===== config.mk =====
export PLATFORM = asap7
export DESIGN_NAME = log_seq_ctrl
export DESIGN_NICKNAME = d
export VERILOG_FILES = /design/src/rtl/log_seq_ctrl.sv
export SDC_FILE = /design/constraint.sdc
export NUM_CORES = 1
export LEC_CHECK = 0
export BUFFER_PORTS_ARGS = -buffer_cell BUFx2_ASAP7_75t_R
export CAP_MARGIN = 20
export CELL_PAD_IN_SITES_DETAIL_PLACEMENT = 1
export CELL_PAD_IN_SITES_GLOBAL_PLACEMENT = 2
export CORE_ASPECT_RATIO = 0.6
export CORE_MARGIN = 1
export CORE_UTILIZATION = 38
export CORNER = TC
export CTS_CLUSTER_DIAMETER = 40
export DETAILED_ROUTE_END_ITERATION = 10
export MAX_ROUTING_LAYER = M5
export PLACE_DENSITY_LB_ADDON = 0.1
export RECOVER_POWER = 50
export SYNTH_ARGS = -nofsm -noshare
export SYNTH_HDL_FRONTEND = slang
export SYNTH_SLANG_ARGS = --single-unit

===== constraint.sdc =====
# times in ps, capacitances in fF
create_clock -name clk -period 840 [get_ports clk]
set_input_delay 42 -clock clk [delete_from_list [all_inputs] [get_ports clk]]
set_output_delay 42 -clock clk [all_outputs]
set_load 1 [all_outputs]

===== src/rtl/log_seq_ctrl.sv =====
// rtl/log_seq_ctrl.sv - logging address sequencer with req/ack memory writes
module log_seq_ctrl #(
  parameter int ADR_W = 24,
  parameter int OVR_W = 8
) (
  input  logic             clk,
  input  logic             reset,
  input  logic             cmd_strobe,
  input  logic [ADR_W-1:0] start_adr,
  input  logic [ADR_W-1:0] stop_adr,
  input  logic [23:0]      status,
  input  logic             sample_valid,
  input  logic             mem_ack,
  output logic             mem_req,
  output logic [ADR_W-1:0] mem_adr,
  output logic             busy,
  output logic             done,
  output logic             err,
  output logic [7:0]       wrap_cnt,
  output logic [OVR_W-1:0] ovr_cnt
);

  typedef enum logic [2:0] {
    S_IDLE, S_CHECK, S_WAIT_SMP, S_REQ, S_NEXT, S_DONE, S_ERR
  } state_t;

  state_t           state_q, state_d;
  logic             cmd_q, cmd_d;
  logic [ADR_W-1:0] cur_adr_q, cur_adr_d;
  logic             cont_q, cont_d;
  logic             pend_abort_q, pend_abort_d;
  logic             mem_req_q, mem_req_d;
  logic [ADR_W-1:0] mem_adr_q, mem_adr_d;
  logic             done_q, done_d;
  logic             err_q, err_d;
  logic [7:0]       wrap_q, wrap_d;
  logic [OVR_W-1:0] ovr_q, ovr_d;

  logic abort_cmd;
  logic run_cmd;
  logic unused_status;

  // Only RUN, CONT and ABORT carry meaning; the rest of the word is don't-care.
  assign unused_status = ^status[23:3];
  assign abort_cmd     = cmd_q & status[2];
  assign run_cmd       = cmd_q & ~status[2] & status[0];

  // Next-state, address walk, handshake and counter updates.
  always_comb begin
    state_d      = state_q;
    cmd_d        = cmd_strobe;
    cur_adr_d    = cur_adr_q;
    cont_d       = cont_q;
    pend_abort_d = pend_abort_q;
    mem_req_d    = mem_req_q;
    mem_adr_d    = mem_adr_q;
    done_d       = done_q;
    err_d        = err_q;
    wrap_d       = wrap_q;
    ovr_d        = ovr_q;

    // Samples arriving while a write is still in flight are dropped and counted.
    if ((state_q == S_REQ || state_q == S_NEXT) && sample_valid && !(&ovr_q)) begin
      ovr_d = ovr_q + OVR_W'(1);
    end

    case (state_q)
      S_IDLE, S_DONE, S_ERR: begin
        if (run_cmd) begin
          state_d = S_CHECK;
          done_d  = 1'b0;
          err_d   = 1'b0;
          wrap_d  = '0;
          ovr_d   = '0;
        end
      end
      S_CHECK: begin
        if (abort_cmd) begin
          state_d = S_IDLE;
        end else if (start_adr > stop_adr) begin
          err_d   = 1'b1;
          state_d = S_ERR;
        end else begin
          cur_adr_d = start_adr;
          cont_d    = status[1];
          state_d   = S_WAIT_SMP;
        end
      end
      S_WAIT_SMP: begin
        if (abort_cmd) begin
          state_d = S_IDLE;
        end else if (sample_valid) begin
          mem_adr_d = cur_adr_q;
          mem_req_d = 1'b1;
          state_d   = S_REQ;
        end
      end
      S_REQ: begin
        // An abort here must not cut the handshake short; remember it instead.
        if (abort_cmd) begin
          pend_abort_d = 1'b1;
        end
        if (mem_ack) begin
          mem_req_d    = 1'b0;
          pend_abort_d = 1'b0;
          state_d      = (pend_abort_q || abort_cmd) ? S_IDLE : S_NEXT;
        end
      end
      S_NEXT: begin
        if (abort_cmd) begin
          state_d = S_IDLE;
        end else if (cur_adr_q == stop_adr) begin
          if (cont_q) begin
            cur_adr_d = start_adr;
            wrap_d    = (&wrap_q) ? wrap_q : wrap_q + 8'd1;
            state_d   = S_WAIT_SMP;
          end else begin
            done_d  = 1'b1;
            state_d = S_DONE;
          end
        end else begin
          cur_adr_d = cur_adr_q + ADR_W'(1);
          state_d   = S_WAIT_SMP;
        end
      end
      default: state_d = S_IDLE;
    endcase
  end

  // State and datapath registers with synchronous active-low reset.
  always_ff @(posedge clk) begin
    if (!reset) begin
      state_q      <= S_IDLE;
      cmd_q        <= 1'b0;
      cur_adr_q    <= '0;
      cont_q       <= 1'b0;
      pend_abort_q <= 1'b0;
      mem_req_q    <= 1'b0;
      mem_adr_q    <= '0;
      done_q       <= 1'b0;
      err_q        <= 1'b0;
      wrap_q       <= '0;
      ovr_q        <= '0;
    end else begin
      state_q      <= state_d;
      cmd_q        <= cmd_d;
      cur_adr_q    <= cur_adr_d;
      cont_q       <= cont_d;
      pend_abort_q <= pend_abort_d;
      mem_req_q    <= mem_req_d;
      mem_adr_q    <= mem_adr_d;
      done_q       <= done_d;
      err_q        <= err_d;
      wrap_q       <= wrap_d;
      ovr_q        <= ovr_d;
    end
  end

  assign busy     = (state_q == S_CHECK) || (state_q == S_WAIT_SMP) ||
                    (state_q == S_REQ)   || (state_q == S_NEXT);
  assign mem_req  = mem_req_q;
  assign mem_adr  = mem_adr_q;
  assign done     = done_q;
  assign err      = err_q;
  assign wrap_cnt = wrap_q;
  assign ovr_cnt  = ovr_q;

endmodule


* After elaboration in Yosys (flattened, before gate mapping)
Cells that the tools add are included.
** Word-level totals
- Flip-flop bits (word level) :: 73
- Latch bits :: 0
- Memory bits (writable) :: 0
- Bits in read-only memories :: 0
- Memories :: 0
** Operators by class
- Add/subtract/negate cells :: 3
- Multipliers :: 0
- Divide/modulo/power cells :: 0
- Magnitude comparators :: 1
- Equal/unequal tests :: 21
- Shift-type cells :: 0
- Mux-type cells :: 40
- Bitwise gates (word level) :: 6
- Reduce and logical (&&, ||, !) cells :: 26
** Operator list (number)
- 24-bit 2-to-1 mux :: 5
- 8-bit 2-to-1 mux :: 8
- 24-bit one-hot mux with 2 select lines :: 1
- 3-bit 2-to-1 mux :: 10
- 24-bit by 1-bit adder with 24-bit output, second input constant :: 1
- 24-bit == test :: 1
- 24-bit greater-than comparator :: 1
- 2-bit inequality test, second input constant :: 11
- 8-bit by 1-bit adder with 8-bit output, second input constant :: 2
- 8-bit one-hot mux with 2 select lines :: 1
- 8-bit AND reduction :: 2
- 3-bit one-hot mux with 5 select lines :: 1
- 1-bit 2-to-1 mux :: 11
- 5-bit AND reduction :: 2
- 2-bit nonzero test :: 5
- 3-bit == test, second input constant :: 3
- 3-bit AND reduction :: 3
- 4-bit AND reduction :: 2
- 3-bit by 2-bit == test with 1-bit output, second input constant :: 2
- 3-bit inequality test, second input constant :: 2
- 1-bit one-hot mux with 2 select lines :: 3
- 6-bit AND reduction :: 1
- 1-bit logical OR :: 5
- 1-bit bitwise AND :: 3
- 8 further kinds :: 11

* Logic depth before layout (Yosys ltp)
Gate-level depths: netlist of the first run.
- Depth in word-level cells :: 7
- Depth in mapped cells :: 11

* Least setup slack after synthesis of the first run
No wires, ideal clock.
- Path kind :: register -> register
- Start point :: register cur_adr_q[2]
- End point :: register cur_adr_q[18]
- Setup time :: 6.8 ps
- Arrival time :: 381.2 ps
- Required time :: 833.2 ps
- Path slack :: 452.0 ps
- Stages on the path, launching flop included :: 10
- Path buffers :: 1
- Period minus slack after synthesis :: 388.0 ps
- Cells stage by stage :: DFFHQNx1 > OR3x2 > OR4x1 > BUFx6f > OR4x1 > OR3x1 > OA21x2 > AO22x1 > OR3x1 > OA211x2
** On the way
- Cells in the longest elaborated chain, start to end :: 4
- Elaborated cells on any way between the ends :: 7
- Classes of those cells :: add/sub (1); eq/ne (2); mux (3); reduce/logical (1)
** Ends and longest elaborated chain
- from (decl) :: line 29 : logic [ADR_W-1:0] cur_adr_q, cur_adr_d;
- from (signal assigned) :: line 147 : cur_adr_q <= cur_adr_d;
- 24-bit by 1-bit adder with 24-bit output / 24-bit == test (equally long branches) :: line 122, 112
- 24-bit 2-to-1 mux :: line 112 : end else if (cur_adr_q == stop_adr) begin
- 24-bit 2-to-1 mux :: line 110 : if (abort_cmd) begin
- 24-bit one-hot mux with 2 select lines :: line 67 : case (state_q)
Parallel ways exist; a longest one is shown, timed or not. The select of a mux whose other input is x is not followed.
A chain may end at the register's enable or synchronous reset.

* Worst setup path after layout of the first run
- Start point :: register cur_adr_q[18]
- End point :: register wrap_q[2], in the netlist wrap_cnt[2]
** On the way
- Cells in the longest elaborated chain, start to end :: 3
** Ends and longest elaborated chain
- 24-bit == test :: line 112
- 2-bit by 1-bit inequality test with 1-bit output (no line)
- 6-bit AND reduction (no line)
- to (signal assigned) :: line 154 : wrap_q <= wrap_d;
- to (decl) :: line 36 : logic [7:0] wrap_q, wrap_d;
Every way passes these cells.

==> impl_metrics.json, run 1 <==
{
  "syn_to_final_growth_pct": 13.0,
  "drc_errors": 0,
  "maxSlewViolCount": 0,
  "cts_buffers": 9,
  "coreArea_um2": 198,
  "hold_viol": 0,
  "outcome": "complete, no violations",
  "max_slew_margin_pct": 23.6,
  "critPathArrivalTime_ps": 515,
  "die_w_um": 20.4,
  "grt_overflow": 0,
  "synth-seq-area-share_pct": 27.7,
  "antenna_cells": 0,
  "place.port_buffers": 99,
  "crit_path_max_fanout": 16,
  "layout.cells.most_common": "INVx1",
  "synth.top_cell.area_share_pct": 27.7,
  "cts_sinks": 73,
  "hp-class": "input port to flip-flop",
  "dr.pass1.iters": 4,
  "yosysWarningCount": 1,
  "clockPowerShare_pct": 21.5,
  "async_reset_ff_share_pct": 0,
  "grt_pass1_wl_um": 3200,
  "end_kind": "flip-flop",
  "switching_power_mw": 0.159,
  "finalPower_mw": 0.442,
  "period_needed_ps": 462,
  "avgViaCountPerCell": 7.77,
  "path_clk_slew_ps": 27,
  "post_cts_resize_count": 0,
  "nets": 814,
  "p_leak_nw": 78.1,
  "placed_area_um2": 84.1,
  "pwr-share-comb_pct": 41.9,
  "sw_frac_of_total_pct": 35.9,
  "max_slew.worst_pin.slew_ps": 244,
  "post-route-period-util_pct": 54.9,
  "grt_max_degree": 70,
  "rows": 40,
  "finClkSkew_ps": 4.83,
  "maxCapViolations": 0,
  "wl_per_cell_um": 2.63,
  "seqPwrFrac_pct": 36.5,
  "cts_max_level": 3,
  "required_ps": 894,
  "synth.avg_cell_area_um2": 0.117,
  "crit_path_start": "cur_adr_q[18]",
  "worstSetupPathType": "flip-flop to flip-flop",
  "synth.distinct_cells": 39,
  "yosysTopAreaCell": "DFFHQNx1",
  "dp_hpwl_um": 1700,
  "drive_above_1_share_pct": 40.3,
  "track_usage_pct": 12.8,
  "fmaxAchievable_mhz": 2170,
  "ant_nets": 0,
  "num_vias": 6388,
  "cts_tree": "done",
  "syn-cell-area_um2": 76.8,
  "drt_iter0_drc": 107,
  "start_util_pct": 38.9,
  "start_kind": "flip-flop",
  "worstHoldStart": "cmd_strobe",
  "cts-root-buf": "BUFx4",
  "internal-power_mw": 0.283,
  "layout_common_cells": "INVx1 (108), BUFx2 (100), DFFHQNx1 (73)",
  "final_area_um2": 86.8,
  "p_per_area_nw_per_um2": 5090,
  "ys_ff_latch": 73,
  "cts_setup_buffers": 0,
  "finalSetupTns_ps": 0,
  "syn_inst": 656,
  "ctsLongestPathBuffers": 2,
  "synth_flop_cell": "DFFHQNx1",
  "finalWirelength_um": 2160,
  "clock_latency_ps": 66,
  "r2r_start": "cur_adr_q[18]",
  "dieArea_um2": 265,
  "rsz0062_at_grt": "no",
  "cts_hold_buffers": 1,
  "vdd_drop_max_mv": 1.54,
  "syn_nets": 733,
  "setup_viol": 0,
  "io-pin-count": 121,
  "synthTopCellsByArea": "DFFHQNx1 (28%), AO21x1 (7.1%), INVx1 (6.1%)",
  "gp_congestion": 0.638,
  "grt_pass1_vias": 5786,
  "die_h_um": 13.0
}
-- cells in the mapped netlist, types with 2 or more instances --
master	instances
INVx1	108
DFFHQNx1	73
AO21x1	62
OA211x2	38
OA21x2	38
AND3x1	35
AND2x2	31
OR3x1	30
BUFx2	28
XOR2x2	27
NAND2x1	26
AND4x1	21
XNOR2x2	18
NOR2x1	16
AOI21x1	12
AO32x1	11
OR4x1	11
AO22x1	9
OAI21x1	9
OR2x2	9
AND5x1	5
AO221x1	4
AOI22x1	4
MAJx2	4
OA22x2	4
AO31x2	3
NAND3x1	3
OA31x2	3
AO211x2	2
AOI211x1	2
BUFx4f	2
-- worst paths after layout --
kind | to | slack, ps | cells after the start
max | wrap_cnt[2] | 378 | 8
max reg2reg | wrap_cnt[2] | 378 | 8
min | cmd_q | 8 | 3
min reg2reg | mem_req | 54 | 1
-- stage by stage --
stage / setup WS [ps] / hold WS, ps / util (%) / instances
CTS: 378 / 5.48 / 43.9 / 822
global placement: 345 / 54.5 / 42.5 / 804
floorplan: 452 / 48.0 / - / 656
detailed placement: 377 / 55.0 / 42.5 / 805
global route: 365 / 3.02 / 43.9 / 822
finish: 378 / 7.57 / 43.9 / 822
-- logic make-up (layout without fill, tap and decap cells) --
| family | Yosys count | in the layout | share of synthesized area (%) |
|---|---|---|---|
| AO/OA/AOI/OAI | 203 | 203 | 29.8 |
| AND/OR/NAND/NOR | 190 | 190 | 22.9 |
| buffers and inverters | 141 | 227 | 9.55 |
| flip-flops | 73 | 73 | 27.7 |
| XOR/XNOR | 45 | 45 | 9.39 |
| adder cells (fa/ha/maj) | 4 | 4 | 0.683 |
-- power groups by stage --
stage / Clock (mW) / Sequential, mW / Combinational (mW)
6_report: 0.0951 / 0.161 / 0.185
5_1_grt: 0.0993 / 0.163 / 0.194
4_1_cts: 0.0960 / 0.161 / 0.185
3_5_place_dp: 0 / 0.166 / 0.185
3_3_place_gp: 0 / 0.166 / 0.182
2_1_floorplan: 0 / 0.158 / 0.155
-- critical path, stage by stage (launching register included) --
cell,delay [ps]
DFFHQNx1,74
XOR2x2,47
AND4x1,47
AND4x1,42
AOI21x1,45
OR4x1,75
NAND2x1,47
AND5x1,47
OA21x2,22
-- registers in the layout, indices dropped and copies added, names as in the netlist --
name and count:
pend_abort_q 1, done 1, mem_adr 24, cmd_q 1
cont_q 1, wrap_cnt 8, err 1, mem_req 1
ovr_cnt 8, state_q 3, cur_adr_q 24
-- cell type report --
type / instances / area, um2
clock inverter: 4 / 0.642
tap: 80 / 2.33
inverter: 108 / 4.72
sequential: 73 / 21.3
fill: 1333 / 111
clock buffer: 12 / 2.00
timing repair buffer: 103 / 7.61
multi-input combinational: 442 / 48.2
-- metal layers --
metal | vias up | wire, um | GRT usage (%)
M7 | - | 0 | -
M6 | 0 | 0 | -
M5 | 0 | 58 | 2.09
M4 | 62 | 158 | 2.21
M3 | 359 | 829 | 15.7
M2 | 3518 | 1110 | 28.1
M1 | 2449 | - | -
(Power assumes the default switching activity.)
==> run 2, diff against run 1 <==
--- a/config.mk
+++ b/config.mk
@@ -11,7 +11,7 @@
 export CELL_PAD_IN_SITES_GLOBAL_PLACEMENT = 2
 export CORE_ASPECT_RATIO = 0.6
 export CORE_MARGIN = 1
-export CORE_UTILIZATION = 38
+export CORE_UTILIZATION = 32
 export CORNER = TC
 export CTS_CLUSTER_DIAMETER = 40
 export DETAILED_ROUTE_END_ITERATION = 10
==> constraint.sdc (replaced) <==
# times in ps, capacitances in fF
create_clock -name clk -period 390 [get_ports clk]
set_input_delay 19.5 -clock clk [delete_from_list [all_inputs] [get_ports clk]]
set_output_delay 19.5 -clock clk [all_outputs]
set_load 1 [all_outputs]
==> impl_metrics.json, run 2 (synthesis results as in run 1) <==
{
  "dieArea_um2": 308,
  "grt_overflow": 0,
  "drt_iter0_drc": 138,
  "antenna_cells": 0,
  "end_kind": "flip-flop",
  "finalSetupTns_ps": 0,
  "crit_chain": "XOR2x2 > AND5x1 > AND4x1 > AOI21x1 > BUFx6f > OA21x2 > AO22x1 > OR3x1 > OA211x2",
  "outcome": "complete, no violations",
  "max_slew_margin_pct": 46.8,
  "coreArea_um2": 237,
  "hp-class": "input port to flip-flop",
  "path_clk_slew_ps": 28,
  "clock_latency_ps": 67,
  "period_needed_ps": 383,
  "rsz0062_at_grt": "no",
  "sw_frac_of_total_pct": 36.8,
  "final_util_pct": 38.1,
  "place.port_buffers": 99,
  "maxCapViolations": 0,
  "grt_max_degree": 50,
  "timing.final.ws_setup_ps": 6.71,
  "cts_sinks": 73,
  "fmaxAchievable_mhz": 2610,
  "start_util_pct": 32.5,
  "rows": 44,
  "nets": 852,
  "grt_pass1_wl_um": 3470,
  "cts_setup_buffers": 0,
  "max_slew.worst_pin.slew_ps": 170,
  "cpPeakStageDelay_ps": 81,
  "cts_max_level": 3,
  "drive_above_1_share_pct": 43.3,
  "required_ps": 451,
  "clockPowerShare_pct": 18.7,
  "cts_tree": "done",
  "die_w_um": 22.0,
  "hold_viol": 0,
  "pwr-share-comb_pct": 46.1,
  "cp_top_family": "compound AO/OA/AOI/OAI gates",
  "grt_pass1_vias": 5978,
  "vdd_drop_max_mv": 2.88,
  "internal-power_mw": 0.611,
  "worstSetupPathType": "flip-flop to flip-flop",
  "seqPwrFrac_pct": 35.2,
  "path_buf_inv": 1,
  "wl_per_cell_um": 2.74,
  "dr.pass1.iters": 4,
  "layout.cells.most_common": "INVx1",
  "ctsLongestPathBuffers": 2,
  "cts-root-buf": "BUFx4",
  "track_usage_pct": 12.1,
  "p_per_area_nw_per_um2": 10700,
  "gp_congestion": 0.621,
  "crit_path_max_fanout": 28,
  "dp_slack_ps": 13.1,
  "dp_hpwl_um": 1910,
  "syn_to_final_growth_pct": 17.5,
  "layout_common_cells": "INVx1 (108), BUFx2 (106), DFFHQNx1 (72)",
  "place_inst": 847,
  "instances_no_fill": 868,
  "switching_power_mw": 0.356,
  "whs_ps": 4.04,
  "setup_viol": 0,
  "drc_errors": 0,
  "ant_nets": 0,
  "finClkSkew_ps": 5.28,
  "critPathArrivalTime_ps": 445,
  "p_leak_nw": 84.5,
  "start_kind": "flip-flop",
  "finalWirelength_um": 2380,
  "cp_slowest_cell": "DFFHQNx2",
  "maxSlewViolCount": 0,
  "io-pin-count": 121,
  "die_h_um": 14.0,
  "num_vias": 6519,
  "cts_buffers": 9,
  "post-route-period-util_pct": 98.3,
  "avgViaCountPerCell": 7.51
}
[run 2: power by group through the flow]
stage	Combinational [mW]	Clock, mW	Sequential [mW]
after CTS	0.447	0.185	0.338
final	0.446	0.181	0.340
after detailed placement	0.445	0	0.349
after floorplan	0.334	0	0.341
after global placement	0.442	0	0.348
after global routing	0.467	0.191	0.342
[run 2: repair_timing]
item | 4_1_cts | 5_1_grt
endpoints found under the setup margin | 0 | 3
gates resized for setup | 0 | 1
hold buffers | 4 | 1
hold endpoints to repair | 4 | 1
[run 2: cell type report]
cell class | count | area [um2]
Clock inverter | 5 | 0.714
Multi-Input combinational cell | 442 | 48.2
Timing Repair Buffer | 141 | 11.2
Inverter | 108 | 4.72
Tap cell | 88 | 2.57
Fill cell | 1517 | 146
Sequential cell | 73 | 21.3
Clock buffer | 11 | 1.56
[run 2: worst paths after layout]
check | startpoint | end | slack, ps | depth (start not counted)
worst max register to register | cur_adr_q[9] | cur_adr_q[18] | 7 | 9
worst max-delay path | cur_adr_q[9] | cur_adr_q[18] | 7 | 9
worst min-delay path | reset | cont_q | 4 | 2
worst min register to register | mem_req | mem_req | 55 | 1
[run 2: stage by stage]
| stage | power [mW] | area (um2) |
|---|---|---|
| final | 0.967 | 90.3 |
| after global routing | 1.00 | 90.3 |
| after CTS | 0.970 | 90.2 |
| after detailed placement | 0.794 | 87.6 |
| after global placement | 0.791 | 87.6 |
| after floorplan | 0.675 | 76.8 |
[run 2: per-layer routing]
| layer | track usage [%] | up-vias | part of all wire, % | wire, um |
|---|---|---|---|---|
| M3 | 14.5 | 329 | 38 | 908 |
| M2 | 26.8 | 3589 | 52 | 1230 |
| M7 | - | - | 0 | 0 |
| M4 | 2.08 | 76 | 6.9 | 165 |
| M5 | 2.11 | 0 | 3.0 | 71 |
| M1 | - | 2525 | - | - |
| M6 | - | 0 | 0 | 0 |
==> run 3, diff against run 2 <==
==> constraint.sdc (replaced) <==
# times in ps, capacitances in fF
create_clock -name clk -period 390 [get_ports clk]
set_input_delay 39 -clock clk [delete_from_list [all_inputs] [get_ports clk]]
set_output_delay 39 -clock clk [all_outputs]
set_load 1 [all_outputs]
==> impl_metrics.json, run 3 (synthesis results as in run 1) <==
{
  "cts-root-buf": "BUFx4",
  "crit_chain": "XOR2x2 > AND5x1 > AND4x1 > AOI21x1 > BUFx6f > OA21x2 > AO22x1 > OR3x1 > OA211x2",
  "cts_sinks": 73,
  "die_w_um": 22.0,
  "setup_viol": 0,
  "maxSlewViolCount": 0,
  "grt_overflow": 0,
  "end_kind": "flip-flop",
  "finClkSkew_ps": 4.72,
  "crit_end": "cur_adr_q[18]",
  "p_per_area_nw_per_um2": 10600,
  "antenna_cells": 0,
  "multiInputGateArea_um2": 48.2,
  "vdd_drop_max_mv": 2.37,
  "critPathArrivalTime_ps": 443,
  "dr.pass1.iters": 4,
  "max_slew.worst_pin.slew_ps": 174,
  "required_ps": 450,
  "path_buf_inv": 1,
  "cts_max_level": 3,
  "hp-class": "input port to flip-flop",
  "outcome": "complete, no violations",
  "cp_top_family": "compound AO/OA/AOI/OAI gates",
  "cp_num_cells": 9,
  "gp_congestion": 0.619,
  "avgViaCountPerCell": 7.63,
  "layout.cells.most_common": "INVx1",
  "cts_buffers": 9,
  "fillers": 1509,
  "rsz0062_at_grt": "no",
  "period_needed_ps": 384,
  "path_clk_slew_ps": 26,
  "holdPathStages": 2,
  "cpPeakStageDelay_ps": 78,
  "coreArea_um2": 237,
  "timing.rr.end": "cur_adr_q[18]",
  "start_kind": "flip-flop",
  "r2r_start": "cur_adr_q[9]",
  "crit_path_start": "cur_adr_q[9]",
  "track_usage_pct": 12.1,
  "regArea_um2": 21.3,
  "ctsLongestPathBuffers": 2,
  "hold_viol": 0,
  "dieArea_um2": 308,
  "cts_tree": "done",
  "max_slew_margin_pct": 45.5,
  "r2r_setup_slack_ps": 6,
  "finalWirelength_um": 2370,
  "clock_latency_ps": 66,
  "rows": 44,
  "wl_per_cell_um": 2.75,
  "cp_slowest_cell": "DFFHQNx1",
  "io-pin-count": 121,
  "fmaxAchievable_mhz": 2610,
  "crit_path_max_fanout": 28,
  "grt_pass1_vias": 6058,
  "grt_pass1_wl_um": 3490,
  "finalSetupTns_ps": 0,
  "r2r_cells": 9,
  "drive_above_1_share_pct": 43.0,
  "dp_hpwl_um": 1900,
  "drt_iter0_drc": 125,
  "worstSetupPathType": "flip-flop to flip-flop",
  "p_leak_nw": 84.0,
  "nets": 849,
  "placed_area_um2": 87.6,
  "layout_common_cells": "INVx1 (108), BUFx2 (103), DFFHQNx1 (72)",
  "ant_nets": 0,
  "final_area_um2": 89.6,
  "start_util_pct": 32.5,
  "place.port_buffers": 99,
  "syn_to_final_growth_pct": 16.6,
  "die_h_um": 14.0,
  "num_vias": 6595,
  "whs_ps": 6.43,
  "drc_errors": 0,
  "post-route-period-util_pct": 98.4,
  "maxCapViolations": 0,
  "grt_max_degree": 61
}
run 3: cell types whose count changed in the layout (fill, tap and decap cells not counted):
cell          change
CKINVDCx5p33      -1
BUFx4f            +1
BUFx2             -3
BUFx10            -1
INVx5             -2
INVx3             +1
BUFx3             +1
run 3: worst min-delay path by stage:
stage                     endpoint  slack [ps]        from
after global placement     mem_req          54     mem_req
after floorplan              cmd_q          45  cmd_strobe
final                       cont_q           6       reset
after detailed placement   mem_req          54     mem_req
after CTS                   cont_q           3       reset
after global routing         cmd_q           1  cmd_strobe
run 3: report_power, final:
group,switching [mW],leakage (nW),internal (mW)
Sequential,0.0442,16.2,0.296
Combinational,0.217,65.5,0.231
Clock,0.0858,2.30,0.0780
run 3: cell type report:
cell class,instances,share of cell area (%)
Timing Repair Buffer,138,12.3
Clock inverter,3,0.293
Inverter,108,5.27
Sequential cell,73,23.8
Tap cell,88,2.86
Multi-Input combinational cell,442,53.8
Clock buffer,12,1.72
run 3: timing repair:
item	in CTS	in global routing
endpoints found under the setup margin	0	1
setup buffers	0	1
resized for setup	0	1
endpoints found under the hold margin	1	0
hold buffers	1	0
run 3: stage by stage:
stage,std cells,worst slack [ps],util (%),power (mW)
2_1_floorplan,656,2.03,-,0.675
3_3_place_gp,847,17.3,37.0,0.792
3_5_place_dp,847,16.6,37.0,0.796
4_1_cts,863,9.33,37.8,0.954
5_1_grt,864,0.359,37.8,0.988
6_report,864,6.24,37.8,0.953
run 3: per-layer routing:
| layer | global-route usage, % | vias to the layer above | routed length (um) |
|---|---|---|---|
| M7 | - | - | 0 |
| M6 | - | 0 | 0 |
| M5 | 2.42 | 0 | 75 |
| M4 | 2.03 | 73 | 145 |
| M3 | 14.3 | 338 | 887 |
| M2 | 27.1 | 3666 | 1270 |
| M1 | - | 2518 | - |
run 3: worst register-to-register path, delay by kind of cell (launching register included):
family	cells	stage delay, ps
AOI/OAI and AO/OA	4	120
xor gates and xnor gates	1	44
DFF	1	78
and+or+nand+nor	3	107
buffers and inverters	1	29
